$ cat src/rtl/stopwatch_pkg.sv
// -----------------------------------------------------------------------------
// stopwatch_pkg
// Shared constants for the stopwatch sequencer:
//   - FSM state encoding (2-bit, legacy-compatible localparam constants)
//   - default prescaler division ratio and width (50 MHz -> 100 Hz tick)
// Optional build macro used by the sequencer: STOPWATCH_OVF_STOP_EN
// -----------------------------------------------------------------------------
package stopwatch_pkg;

    localparam logic [1:0] ST_IDLE = 2'd0;
    localparam logic [1:0] ST_RUN  = 2'd1;
    localparam logic [1:0] ST_LAP  = 2'd2;
    localparam logic [1:0] ST_STOP = 2'd3;

    localparam int unsigned DIV_DEFAULT  = 32'd500000;
    localparam int unsigned DIVW_DEFAULT = 32'd19;

endpackage : stopwatch_pkg

$ cat src/rtl/sw_key_edge.sv
// -----------------------------------------------------------------------------
// sw_key_edge
// Conditions one asynchronous key: two-flop synchroniser, then a delay flop,
// producing a single-cycle pulse on each rising edge of the synchronised key.
// A held key therefore yields exactly one press.
// Ports:
//   clk    in  system clock
//   nclr   in  asynchronous active-low reset
//   key_in in  raw key level (active high, asynchronous to clk)
//   press  out one-cycle rising-edge pulse (combinational from flops)
// -----------------------------------------------------------------------------
module sw_key_edge (
    input  logic clk,
    input  logic nclr,
    input  logic key_in,
    output logic press
);

    logic sync1_q;
    logic sync2_q;
    logic dly_q;

    // Synchroniser chain plus one delay stage for edge detection
    always_ff @(posedge clk or negedge nclr) begin
        if (!nclr) begin
            sync1_q <= 1'b0;
            sync2_q <= 1'b0;
            dly_q   <= 1'b0;
        end else begin
            sync1_q <= key_in;
            sync2_q <= sync1_q;
            dly_q   <= sync2_q;
        end
    end

    assign press = sync2_q & ~dly_q;

endmodule : sw_key_edge

$ cat src/rtl/stopwatch_ctrl.sv
// -----------------------------------------------------------------------------
// stopwatch_ctrl
// Sequencer between the DE0 keys and the stopwatch digit-counter chain.
// IDLE/RUN/LAP/STOP state machine driven by start/stop, lap and clear keys,
// a prescaler producing the 1/100 s count-enable tick, a one-cycle active-low
// clear for the counter chain and a lap-hold (display freeze) flag.
// Optional build macro: STOPWATCH_OVF_STOP_EN -- adds input at_max; a tick due
// while the chain is at full scale is suppressed and the watch stops there.
// Ports:
//   clk       in  system clock
//   nclr      in  asynchronous active-low reset
//   btn_ss    in  start/stop key (async level)
//   btn_lap   in  lap key (async level)
//   btn_clr   in  clear key (async level)
//   at_max    in  all digits at max (only with STOPWATCH_OVF_STOP_EN)
//   cnt_en    out registered one-cycle tick to counter-chain cin
//   cnt_clr_n out registered one-cycle active-low clear
//   lap_hold  out high in LAP
//   running   out high in RUN or LAP
//   state     out current FSM state
// -----------------------------------------------------------------------------
module stopwatch_ctrl
    import stopwatch_pkg::*;
#(
    parameter int unsigned DIV  = DIV_DEFAULT,
    parameter int unsigned DIVW = DIVW_DEFAULT
) (
    input  logic       clk,
    input  logic       nclr,
    input  logic       btn_ss,
    input  logic       btn_lap,
    input  logic       btn_clr,
`ifdef STOPWATCH_OVF_STOP_EN
    input  logic       at_max,
`endif
    output logic       cnt_en,
    output logic       cnt_clr_n,
    output logic       lap_hold,
    output logic       running,
    output logic [1:0] state
);

    localparam logic [DIVW-1:0] PRE_LAST = DIVW'(DIV - 32'd1);

    logic            press_ss_s, press_lap_s, press_clr_s;
    logic            sel_ss_s, sel_lap_s, sel_clr_s;
    logic            at_max_s, run_s, tick_s, ovf_s, clr_s;
    logic [1:0]      state_d, state_q;
    logic [DIVW-1:0] pre_d, pre_q;
    logic            cnt_en_d, cnt_en_q;
    logic            cnt_clr_n_d, cnt_clr_n_q;
    logic            lap_hold_d, lap_hold_q;
    logic            running_d, running_q;

    sw_key_edge u_key_ss  (.clk(clk), .nclr(nclr), .key_in(btn_ss),  .press(press_ss_s));
    sw_key_edge u_key_lap (.clk(clk), .nclr(nclr), .key_in(btn_lap), .press(press_lap_s));
    sw_key_edge u_key_clr (.clk(clk), .nclr(nclr), .key_in(btn_clr), .press(press_clr_s));

`ifdef STOPWATCH_OVF_STOP_EN
    assign at_max_s = at_max;
`else
    assign at_max_s = 1'b0;
`endif

    // Only the highest-priority press of a cycle survives; it may still be
    // ignored by the current state, in which case nothing happens.
    assign sel_clr_s = press_clr_s;
    assign sel_ss_s  = press_ss_s & ~press_clr_s;
    assign sel_lap_s = press_lap_s & ~press_ss_s & ~press_clr_s;

    // Counting is decided from the pre-transition state, so a tick due on a
    // RUN->STOP edge is still issued.
    assign run_s  = (state_q == ST_RUN) || (state_q == ST_LAP);
    assign tick_s = run_s && (pre_q == PRE_LAST);
    assign ovf_s  = tick_s & at_max_s;

    // Next-state and clear decode
    always_comb begin
        state_d = state_q;
        clr_s   = 1'b0;
        case (state_q)
            ST_IDLE: begin
                if (sel_clr_s) begin
                    clr_s = 1'b1;
                end else if (sel_ss_s) begin
                    state_d = ST_RUN;
                end else begin
                    state_d = ST_IDLE;
                end
            end
            ST_RUN: begin
                if (ovf_s || sel_ss_s) begin
                    state_d = ST_STOP;
                end else if (sel_lap_s) begin
                    state_d = ST_LAP;
                end else begin
                    state_d = ST_RUN;
                end
            end
            ST_LAP: begin
                if (ovf_s || sel_ss_s) begin
                    state_d = ST_STOP;
                end else if (sel_lap_s) begin
                    state_d = ST_RUN;
                end else begin
                    state_d = ST_LAP;
                end
            end
            ST_STOP: begin
                if (sel_clr_s) begin
                    state_d = ST_IDLE;
                    clr_s   = 1'b1;
                end else if (sel_ss_s && !at_max_s) begin
                    state_d = ST_RUN;
                end else begin
                    state_d = ST_STOP;
                end
            end
            default: begin
                state_d = ST_IDLE;
            end
        endcase
    end

    // Prescaler next value and registered output decode
    always_comb begin
        pre_d = pre_q;
        if (clr_s || tick_s) begin
            pre_d = '0;
        end else if (run_s) begin
            pre_d = pre_q + DIVW'(1);
        end else begin
            pre_d = pre_q;
        end
        cnt_en_d    = tick_s & ~at_max_s;
        cnt_clr_n_d = ~clr_s;
        lap_hold_d  = (state_d == ST_LAP);
        running_d   = (state_d == ST_RUN) || (state_d == ST_LAP);
    end

    // State, prescaler and output registers
    always_ff @(posedge clk or negedge nclr) begin
        if (!nclr) begin
            state_q     <= ST_IDLE;
            pre_q       <= '0;
            cnt_en_q    <= 1'b0;
            cnt_clr_n_q <= 1'b1;
            lap_hold_q  <= 1'b0;
            running_q   <= 1'b0;
        end else begin
            state_q     <= state_d;
            pre_q       <= pre_d;
            cnt_en_q    <= cnt_en_d;
            cnt_clr_n_q <= cnt_clr_n_d;
            lap_hold_q  <= lap_hold_d;
            running_q   <= running_d;
        end
    end

    assign state     = state_q;
    assign cnt_en    = cnt_en_q;
    assign cnt_clr_n = cnt_clr_n_q;
    assign lap_hold  = lap_hold_q;
    assign running   = running_q;

endmodule : stopwatch_ctrl

$ cat config.mk
export PLATFORM = ihp-sg13g2
export DESIGN_NAME = stopwatch_ctrl
export DESIGN_NICKNAME = d
export VERILOG_FILES = /design/src/rtl/stopwatch_pkg.sv /design/src/rtl/sw_key_edge.sv /design/src/rtl/stopwatch_ctrl.sv
export SDC_FILE = /design/constraint.sdc
export NUM_CORES = 1
export LEC_CHECK = 0
export ABC_CLOCK_PERIOD_IN_PS = 1100
export BUFFER_PORTS_ARGS = -buffer_cell sg13g2_buf_2
export CAP_MARGIN = 20
export CORE_UTILIZATION = 54
export CTS_BUF_LIST = sg13g2_buf_2
export CTS_CLUSTER_SIZE = 7
export DETAILED_ROUTE_END_ITERATION = 6
export HOLD_SLACK_MARGIN = 0.15
export PLACE_DENSITY_LB_ADDON = 0.2
export SYNTH_ARGS = -nofsm -noshare
export SYNTH_HDL_FRONTEND = slang
export SYNTH_SLANG_ARGS = --single-unit
export TNS_END_PERCENT = 10
$ cat constraint.sdc
create_clock -name clk -period 1.1 [get_ports clk]
set_input_delay 0.055 -clock clk [delete_from_list [all_inputs] [get_ports clk]]
set_output_delay 0.055 -clock clk [all_outputs]
set_load 0.03 [all_outputs]
Word-level counts from Yosys, hierarchy flattened
Index checks and enable logic that the tools add are counted.
Word-level totals
  flip-flop bits (word level): 34
  input port bits: 5
  output and inout bits: 6
  logic and storage cells: 54
Operators by class
  $add $sub $neg: 1
  equal/unequal tests: 6
  muxes and demuxes: 13
  bitwise logic cells: 12
  reduce and logical (&&, ||, !) cells: 7
Operators by type and width (count)
  $mux W19: 2
  $add A19 B1 Y19 const B: 1
  $eq A19 B19 Y1 const B: 1
  $mux W2: 7
  $pmux W2 S4: 1
  $and A1 B1 Y1: 6
  $eq A2 B2 Y1 const B: 3
  $not A1 Y1: 6
  $eq A2 B1 Y1 const B: 2
  $logic_or A1 B1 Y1: 3
  $mux W1: 3
  $logic_not A2 Y1: 1
  $reduce_bool A2 Y1: 1
  $reduce_or A2 Y1: 1
  $logic_and A1 B1 Y1: 1

Logic depth before layout (Yosys ltp)
Gate-level depths: netlist of the first run.
  depth after elaboration: 10
  gate-level depth with buffers: 7
  depth with buffers taken out: 5

Modules after synthesis
From an unflattened synthesis of the first run, not the netlist that was laid out.
Second synthesis, totals
  cell total of the unflattened synthesis: 168
  area total of the unflattened synthesis: 2953.6 um^2
By module, submodules not included
  stopwatch_ctrl: times used 1, cells an instance 156, area each 2474.6 um^2, seq. area each 1224.7 um^2
  sw_key_edge: times used 3, cells an instance 4, area each 159.7 um^2, seq. area each 147.0 um^2

Least setup slack after synthesis of the first run
No wires, ideal clock.
  kind: flip-flop to flip-flop
  from: reg state_q[1] (netlist: state[1])
  to: reg pre_q[18]
  setup time: 0.120 ns
  arrival time: 1.018 ns
  required time: 0.980 ns
  setup slack: -0.038 ns
  cell stages (with the launch flop): 7
  path buffers: 1
  clock period less this slack: 1.138 ns
  cell sequence: dfrbpq_1 > xor2_1 > nor2_1 > buf_1 > nor4_2 > xnor2_1 > nor2_1
On the way
  longest elaborated chain between the ends: 5
  elaborated cells on any way between the ends: 11
  those cells by class: 3 x eq/ne; 2 x mux; 6 x reduce/logical
RTL lines
  from (decl): line stopwatch_ctrl.sv:48  | logic [1:0] state_d, state_q;
  from (signal assigned): line stopwatch_ctrl.sv:151  | state_q <= state_d;
  $eq A2 B2 Y1, or another cell as far along: line stopwatch_ctrl.sv:81  | case (state_q)
  $reduce_or A2 Y1 (no source line) / $logic_or A1 B1 Y1 (equally long branches)
  $mux W1 / $logic_and A1 B1 Y1 (equally long branches)
  $logic_or A1 B1 Y1: line stopwatch_ctrl.sv:128  | if (clr_s || tick_s) begin
  $mux W19 / $reduce_bool A2 Y1 (equally long branches)
  to (signal assigned): line stopwatch_ctrl.sv:152  | pre_q <= pre_d;
  to (decl): line stopwatch_ctrl.sv:49  | logic [DIVW-1:0] pre_d, pre_q;
Several ways; a longest one is shown, not always the timed one.
A chain may end at the register's enable or synchronous reset.

Worst setup path after layout of the first run
  from: reg pre_q[0]
  to: reg pre_q[8]
On the way
  longest elaborated chain between the ends: 4
  elaborated cells on any way between the ends: 7
  those cells by class: 1 x add/sub; 1 x eq/ne; 2 x mux; 3 x reduce/logical
RTL lines
  branches (longest 4 deep; another with $add A19 B1 Y19)
Several ways; the timed one is not identified. The select of a mux whose other input is x is not followed.

==> results of run 1 <==
==> layout make-up <==
cell class	instances	share of cell area
Clock buffer	9	0.0230
Clock inverter	6	0.00919
Inverter	7	0.0107
Multi-Input combinational cell	113	0.335
Timing Repair Buffer	61	0.149
Sequential cell	34	0.473
==> through the flow <==
stage,instances,worst slack [ps],instance area (um2)
after global placement,201,-22.8,3210
after global routing,230,-62.2,3550
after CTS,220,-37.6,3430
after floorplan,158,6.19,2890
after detailed placement,201,-59.5,3210
final,230,11.3,3550
==> power by group through the flow <==
| stage | logic, mW | clock network [mW] | registers [mW] |
|---|---|---|---|
| finish | 0.867 | 0.458 | 1.94 |
| global route | 0.954 | 0.522 | 1.95 |
| CTS | 0.762 | 0.472 | 1.93 |
| detailed placement | 0.743 | 0 | 1.96 |
| global placement | 0.729 | 0 | 1.95 |
| floorplan | 0.390 | 0 | 2.03 |
==> cell usage after synthesis, drive strengths merged <==
master / n / area, um2
o21ai: 8 / 72.6
nand3: 12 / 109
and2: 1 / 9.07
nor4: 6 / 76.2
nor3: 3 / 27.2
inv: 7 / 38.1
nor2: 15 / 109
or3: 1 / 14.5
nand2b: 6 / 54.4
a22oi: 2 / 21.7
buf: 4 / 38.1
xnor2: 6 / 87.1
and4: 1 / 14.5
a21o: 1 / 12.7
nand2: 17 / 123
xor2: 8 / 116
mux2: 1 / 18.1
nor2b: 3 / 27.2
or4: 2 / 30.8
nand4: 11 / 120
nand3b: 5 / 63.5
dfrbpq: 34 / 1670
a21oi: 4 / 36.3
==> metal layers <==
metal   share of wire  vias up  track usage
Metal5         0.0026        -            0
Metal4          0.046        4     0.000810
Metal3           0.44       40       0.0892
Metal2           0.51      587        0.149
Metal1              -      719            -
==> layout by cell type, fill, tap and decap left out, drive strengths merged <==
cell type | Yosys | routed
buf | 4 | 66
dfrbpq | 34 | 34
nand2 | 17 | 17
nor2 | 15 | 15
inv | 7 | 13
nand3 | 12 | 12
nand4 | 11 | 11
o21ai | 8 | 8
xor2 | 8 | 8
xnor2 | 6 | 6
nand2b | 6 | 6
nor4 | 6 | 6
nand3b | 5 | 5
a21oi | 4 | 4
dlygate4sd3 | 0 | 4
nor2b | 3 | 3
nor3 | 3 | 3
a22oi | 2 | 2
or4 | 2 | 2
and4 | 1 | 1
mux2 | 1 | 1
or3 | 1 | 1
and2 | 1 | 1
a21o | 1 | 1
==> final timing paths <==
| check | end | slack (ps) | cells after the start |
|---|---|---|---|
| max in group asynchronous | pre_q[8] | 380 | 4 |
| hold / removal | u_key_clr.sync2_q | 200 | 0 |
| setup reg to reg | pre_q[8] | 10 | 6 |
| min in group asynchronous | pre_q[16] | 430 | 2 |
| setup / recovery | pre_q[8] | 10 | 6 |
| hold reg to reg | u_key_clr.sync2_q | 200 | 0 |
==> repair_timing <==
action,4_1_cts,5_1_grt
setup endpoints to repair,9,16
setup buffers,0,10
endpoints found under the hold margin,7,0
resized for setup,5,14
hold buffers,4,0
pin swaps,2,9
==> cells by family after synthesis <==
group / share of synthesized area
AND/OR/NAND/NOR: 0.270
flip-flops: 0.577
AO/OA/AOI/OAI: 0.0497
XOR/XNOR: 0.0704
buffers and inverters: 0.0264
multiplexers: 0.00629
==> worst max-delay path, cell delays in order (launching register included) <==
cell and delay [ps]:
sg13g2_dfrbpq_2 210, sg13g2_and4_1 170, sg13g2_nand3b_1 120, sg13g2_nand3b_1 150, sg13g2_o21ai_1 140, sg13g2_buf_4 150
sg13g2_nor2_1 50
==> metrics, run 1 <==
number of max-fanout violations in the final report 0; power after layout 3.26 mW; share of total power in sequential cells 0.594; final core utilization 0.721; worst-case clock skew 9.98 ps; start point of the worst min-delay path u_key_clr.sync1_q; via total after detailed routing 1350; Worst Setup End Kind register; Critical Path Fanout Max 8; Metal3 Routed Length 2000 um; via count of the first global-routing pass 1314; Max-cap violations 0; remaining antenna violation count after routing 0; count of inserted antenna diode cells 0; run status finished, final reports clean; I/O Pins 11; placed wire-length estimate after detailed placement 3250 um; area of all sequential standard cells 1680 um2; Sum Neg Setup Slack 0 ps; wire length of the first global-routing pass 7620 um; Crit path arrival time 1210 ps; number of antenna violations at the first check in global routing 0; leakage component of the power 106 nW; # Taps 0; Post-route DRC 0; average vias per placed instance 5.87; register with the most flip-flops pre_q; remaining max-slew budget at the tightest pin 0.915; clock share of power 0.140; Slew @ Worst Pin 212 ps; TritonCTS buffer count 9; Cell Pwr Density 919 nW/um2; data required time of the critical path 1220 ps; maximum clock frequency 0.919 GHz; clock tree from TritonCTS built; largest vdd supply drop 9.50 mV; number of failing hold endpoints at the final stage 0; net total in the final layout 231; GRT Total Usage 0.0578; reg2reg start pre_q[0]; pin count of the biggest net entering global routing 9; clk buf depth 2; Die Outline Area 11700 um2; post-synth cell types 27; Routability Congestion 0.470; period utilisation layout 0.990; number of warning messages in the yosys log 1; Rows 18; Int Pwr 2.39 mW; clock input transition at the sequential cells of the worst setup and hold paths 60 ps; sw power 0.875 mW; portion of total power attributed to combinational logic 0.265; cell at the root of the clock tree sg13g2_buf_2; RSZ-0062 raised after global routing true; CTS sink count 34; wire length reported by the detailed router 4580 um; Synthesized Nets 163; max FFs per register 19; worst setup path class register to register; Tightest Hold Check Type register to register; hold_ws 198 ps; filler cell count 217; I/O Buffers 10; fin crit period 1090 ps; later-pin clock latency in the skew report 240 ps; Metal2 wire length 2360 um; mapped cell area 2880 um2; count of endpoints failing setup in the final report 0; Metal4 wire length 213 um; proportion of synthesized chip area in sequential cells 0.577; Pins Over Slew Limit 0; Vert. Die Dim 108 um; Detailed Routing Iterations Pass 1 4; area added between synthesis and finish 23.2%; synthesis-stage register bit count 34; number of DRC markers after the initial detailed-route iteration 99; Floorplan Core Area 4930 um2; Worst setup SP type register; total congestion overflow after global routing 0; initial core utilization 0.585; area of the multi-input gates 1190 um2; timing startpoint of the critical path pre_q[0]; drt wl/cell 19.9 um; layout cell share with drive strength beyond 1 0.200; count of H-tree levels built during CTS 3; die width 108 um; Syn Area/Cell 18.3 um2; switching power share of the total 0.268; Post-Synthesis Cells 158
Power figures use the tool's default switching activity.
==> inputs of run 2 (changes only) <==
--- a/config.mk
+++ b/config.mk
@@ -13,7 +13,7 @@
 export CTS_CLUSTER_SIZE = 7
 export DETAILED_ROUTE_END_ITERATION = 6
 export HOLD_SLACK_MARGIN = 0.15
-export PLACE_DENSITY_LB_ADDON = 0.2
+export PLACE_DENSITY = 0.81
 export SYNTH_ARGS = -nofsm -noshare
 export SYNTH_HDL_FRONTEND = slang
 export SYNTH_SLANG_ARGS = --single-unit
==> run 2 against run 1 <==
Net effect: the flow now finishes with violations (setup timing); global-route usage is 0.58 points higher; sequential share of layout area is 0.64 points higher; clock skew is 1.2 ps higher; critical path depth stayed put; critical endpoint is now pre_q[17]; largest cell class unchanged.
==> metrics, run 2 (same netlist as run 1, synthesis figures left out) <==
run status complete, but fails checks; violated checks setup timing; power after layout 3.20 mW; Final WS setup -46.0 ps; count of inserted antenna diode cells 0; I/O Pins 11; initial core utilization 0.585; Floorplan Core Area 4930 um2; leakage component of the power 108 nW; clk buf depth 2; count of H-tree levels built during CTS 3; global-route track usage on Metal2 0.175; GRT Total Usage 0.0636; pin count of the biggest net entering global routing 9; maximum clock frequency 0.873 GHz; number of max-fanout violations in the final report 0; later-pin clock latency in the skew report 250 ps; I/O Buffers 10; Detailed Routing Iterations Pass 1 4; Post-route DRC 0; Crit path arrival time 1270 ps; Die Outline Area 11700 um2; TritonCTS buffer count 9; total congestion overflow after global routing 0; Worst Setup End Kind register; Pins Over Slew Limit 0; global-route layer with the greatest usage Metal2; Vert. Die Dim 108 um; net total in the final layout 225; filler cell count 229; clock input transition at the sequential cells of the worst setup and hold paths 50 ps; final core utilization 0.711; data required time of the critical path 1220 ps; most common cell after layout, fill and taps aside sg13g2_buf_1; wire length of the first global-routing pass 8200 um; RSZ-0062 raised after global routing true; most used cells in the layout excluding fill and tap cells sg13g2_buf_1 (31), sg13g2_buf_2 (27), sg13g2_dfrbpq_1 (25), sg13g2_nand2_1 (15), sg13g2_nor2_1 (15); Slew @ Worst Pin 215 ps; number of DRC markers after the initial detailed-route iteration 115; wire length reported by the detailed router 5030 um; number of antenna violations at the first check in global routing 0; Worst setup SP type register; via count of the first global-routing pass 1355; via total after detailed routing 1385; # Taps 0; max FFs per register 19; area added between synthesis and finish 21.6%; largest vdd supply drop 7.92 mV; instance area at placement 3220 um2; worst setup path class register to register; Tightest Hold Check Type register to register; average vias per placed instance 6.18; clock tree from TritonCTS built; final design instance area without fill 3510 um2; Cell Pwr Density 912 nW/um2; period utilisation layout 1.04; register with the most flip-flops pre_q; fin crit period 1150 ps; Routability Congestion 0.469; routing usage on Metal3 0.0898; count of endpoints failing setup in the final report 3; remaining antenna violation count after routing 0; Critical Path Fanout Max 3; Sum Neg Setup Slack -95.1 ps; placed wire-length estimate after detailed placement 3640 um; grt Metal4 use 0.00162; drt wl/cell 22.5 um; CTS sink count 34; cell at the root of the clock tree sg13g2_buf_2; die width 108 um; worst-case clock skew 11.1 ps; Rows 18; Max-cap violations 0; remaining max-slew budget at the tightest pin 0.914; layout cell share with drive strength beyond 1 0.210; number of failing hold endpoints at the final stage 0
## run 2: changes by cell type in the layout (fill, tap and decap cells not counted)
cell | previous run | this run
sg13g2_nor2_2 | 1 | 0
sg13g2_nand2_1 | 16 | 15
sg13g2_buf_2 | 25 | 27
sg13g2_nand2_2 | 1 | 2
sg13g2_nor2_1 | 14 | 15
sg13g2_buf_1 | 38 | 31
sg13g2_buf_4 | 3 | 2
## run 2: path summary, 6_finish.rpt
| kind | start | end | depth (start not counted) | slack, ps |
|---|---|---|---|---|
| setup / recovery | pre_q[9] | pre_q[17] | 6 | -50 |
| hold / removal | u_key_lap.sync1_q | u_key_lap.sync2_q | 0 | 200 |
| setup reg to reg | pre_q[9] | pre_q[17] | 6 | -50 |
| hold reg to reg | u_key_lap.sync1_q | u_key_lap.sync2_q | 0 | 200 |
| max in group asynchronous | nclr | u_key_lap.dly_q | 3 | 400 |
| min in group asynchronous | nclr | pre_q[2] | 2 | 420 |
## run 2: power by group
part / total [mW] / switching (mW) / internal (mW)
sequential: 1.95 / 0.0756 / 1.88
combinational: 0.790 / 0.510 / 0.281
clock: 0.458 / 0.281 / 0.177
## run 2: routing by layer
metal / wire [um] / share of wire
Metal3: 2100 / 0.42
Metal5: 0 / 0
Metal2: 2640 / 0.52
Metal4: 292 / 0.058
## run 2: cell type report
class	count	area (um2)	share of cell area
Multi-Input combinational cell	113	1190	0.339
Timing Repair Buffer	55	483	0.138
Clock inverter	6	32.7	0.00931
Clock buffer	9	81.6	0.0233
Sequential cell	34	1680	0.480
Inverter	7	38.1	0.0109
## run 2: timing repair
| item | in CTS | in global routing |
|---|---|---|
| setup endpoints to repair | 6 | 13 |
| pin swaps | 3 | 13 |
| endpoints found under the hold margin | 6 | 0 |
| setup buffers | 0 | 6 |
| resized for setup | 5 | 10 |
| hold buffers | 4 | 0 |
## run 2: worst max-delay path, stage by stage (launching register included)
cell and delay, ps:
sg13g2_dfrbpq_2 200, sg13g2_nand4_1 130, sg13g2_buf_2 110, sg13g2_or4_1 220
sg13g2_buf_2 100, sg13g2_or4_2 200, sg13g2_nand4_1 50
## run 2: metrics by stage
stage                     instances  hold WS, ps  worst slack [ps]
after floorplan                 158         87.2              6.19
after global placement          199          146              21.9
after detailed placement        199          147             -28.0
final                           224          199             -46.0
after CTS                       218          200             0.608
after global routing            224          202              -122
==> inputs of run 3 (changes only) <==
--- a/config.mk
+++ b/config.mk
@@ -8,12 +8,14 @@
 export ABC_CLOCK_PERIOD_IN_PS = 1100
 export BUFFER_PORTS_ARGS = -buffer_cell sg13g2_buf_2
 export CAP_MARGIN = 20
-export CORE_UTILIZATION = 54
+export CELL_PAD_IN_SITES_DETAIL_PLACEMENT = 1
+export CELL_PAD_IN_SITES_GLOBAL_PLACEMENT = 1
+export CORE_UTILIZATION = 45
 export CTS_BUF_LIST = sg13g2_buf_2
 export CTS_CLUSTER_SIZE = 7
 export DETAILED_ROUTE_END_ITERATION = 6
 export HOLD_SLACK_MARGIN = 0.15
-export PLACE_DENSITY = 0.81
+export PLACE_DENSITY = 0.82
 export SYNTH_ARGS = -nofsm -noshare
 export SYNTH_HDL_FRONTEND = slang
 export SYNTH_SLANG_ARGS = --single-unit
==> run 3 against run 2 <==
Net effect: the flow still finishes with violations (setup timing); flip-flop and latch count did not move; clock-buffer cell count did not move; sequential share of layout area fell by 0.25 points; critical path depth did not move; first-iteration DRC count fell by 5.2%; combinational power rose by 15%; maximum frequency rose by 0.52%; largest power group unchanged.
==> metrics, run 3 (same netlist as run 1, synthesis figures left out) <==
run status complete, but fails checks; violated checks setup timing; start point of the worst min-delay path u_key_lap.sync2_q; leakage component of the power 151 nW; Max-cap violations 0; Post-route DRC 0; most common cell after layout, fill and taps aside sg13g2_buf_1; TritonCTS buffer count 9; CTS sink count 34; worst setup path class register to register; via count of the first global-routing pass 1469; count of endpoints failing setup in the final report 4; most used cells in the layout excluding fill and tap cells sg13g2_buf_1 (39), sg13g2_buf_2 (25), sg13g2_dfrbpq_1 (25), sg13g2_nand2_1 (16); Cell Pwr Density 946 nW/um2; Metal4 wire length 180 um; Floorplan Core Area 6020 um2; Die Outline Area 13200 um2; Vert. Die Dim 115 um; count of inserted antenna diode cells 0; wire length of the first global-routing pass 9320 um; clk buf depth 2; Worst Setup End Kind register; average vias per placed instance 6.12; drt wl/cell 25.6 um; remaining antenna violation count after routing 0; power after layout 3.33 mW; maximum clock frequency 0.877 GHz; Routability Congestion 0.480; instance area at placement 3250 um2; count of H-tree levels built during CTS 3; GRT Total Usage 0.0676; Metal2 wire length 3480 um; cell at the root of the clock tree sg13g2_buf_2; post-place setup slack -56.5 ps; pin count of the biggest net entering global routing 9; final design instance area without fill 3530 um2; net total in the final layout 230; total congestion overflow after global routing 0; clock tree from TritonCTS built; largest vdd supply drop 5.78 mV; remaining max-slew budget at the tightest pin 0.914; # Taps 0; combined buffer and inverter count along the critical path 2; Endpoint, Worst Hold u_key_lap.dly_q; hold_ws 200 ps; register with the most flip-flops pre_q; layout cell share with drive strength beyond 1 0.192; number of standard cells in the final layout excluding fillers 229; fin crit period 1140 ps; Metal3 Routed Length 2190 um; clock input transition at the sequential cells of the worst setup and hold paths 70 ps; number of failing hold endpoints at the final stage 0; die width 115 um; setup slack of the worst register-to-register path -40 ps; period utilisation layout 1.04; reg2reg start state[0]; number of DRC markers after the initial detailed-route iteration 109; RSZ-0062 raised after global routing true; Sum Neg Setup Slack -89.0 ps; placed wire-length estimate after detailed placement 4410 um; Worst R2R Path Depth 6; most repeated library cell on the critical path sg13g2_xor2_1; number of max-fanout violations in the final report 0; Worst path slowest cell sg13g2_dfrbpq_2; max FFs per register 19; cell-by-cell trace of the critical path xor2_1 -> buf_2 -> nand4_1 -> buf_1 -> xor2_1 -> nor2_1; initial core utilization 0.479; Crit path arrival time 1270 ps; Critical Path Fanout Max 6; delay of the slowest cell on the worst path 240 ps; via total after detailed routing 1402; Detailed Routing Iterations Pass 1 4; highest metal layer with signal wires Metal5; wire length reported by the detailed router 5870 um; I/O Pins 11; Final WS setup -40.1 ps; number of antenna violations at the first check in global routing 0; hold path depth 0; category of cells accounting for the largest share of critical-path delay XOR/XNOR gates; Slew @ Worst Pin 216 ps; worst-case clock skew 17.7 ps; later-pin clock latency in the skew report 260 ps; area added between synthesis and finish 22.2%; Placed Cells 205; Tightest Hold Check Type register to register; filler cell count 402; Rows 20; Worst setup SP type register; Pins Over Slew Limit 0; final core utilization 0.585; capturing point of the worst reg2reg path pre_q[7]; I/O Buffers 10; data required time of the critical path 1230 ps
-- run 3: cell types whose count changed in the layout (fill, tap and decap cells not counted), sizes merged --
cell  delta
buf      +5
-- run 3: power breakdown --
| group | total, mW | switching (mW) | internal, mW |
|---|---|---|---|
| Combinational | 0.910 | 0.589 | 0.321 |
| Clock | 0.469 | 0.292 | 0.177 |
| Sequential | 1.95 | 0.0766 | 1.88 |
| Total | 3.33 | 0.958 | 2.38 |
-- run 3: how the worst max path moves through the flow --
stage / from / to / slack, ps / cells past startpoint
after floorplan: pre_q[2] / pre_q[10] / 6 / 7
final: state[0] / pre_q[7] / -40 / 6
after CTS: pre_q[9] / pre_q[18] / -6 / 6
after global placement: state[1] / pre_q[18] / -60 / 6
after detailed placement: state[1] / pre_q[18] / -60 / 6
after global routing: state[0] / pre_q[7] / -120 / 6
-- run 3: layout make-up --
cell class                      count  area [um2]  area share
Clock inverter                      6        32.7     0.00926
Inverter                            7        38.1      0.0108
Sequential cell                    34        1680       0.477
Clock buffer                        9        81.6      0.0232
Multi-Input combinational cell    113        1180       0.336
Timing Repair Buffer               60         508       0.144
-- run 3: what timing repair did --
item,4_1_cts,5_1_grt
hold endpoints to repair,6,0
hold buffers,4,0
setup endpoints to repair,16,16
resized for setup,9,6
pin swaps,3,2
setup buffers,4,1
-- run 3: layer usage --
layer | track usage | vias to the layer above
Metal3 | 0.0894 | 31
Metal1 | - | 716
Metal2 | 0.190 | 653
Metal4 | 0.00366 | 2
Metal5 | 0 | -
-- run 3: worst register-to-register path: stages, from the launching register on --
cell and delay, ps:
sg13g2_dfrbpq_2 240, sg13g2_xor2_1 190, sg13g2_buf_2 140, sg13g2_nand4_1 160
sg13g2_buf_1 120, sg13g2_xor2_1 100, sg13g2_nor2_1 50
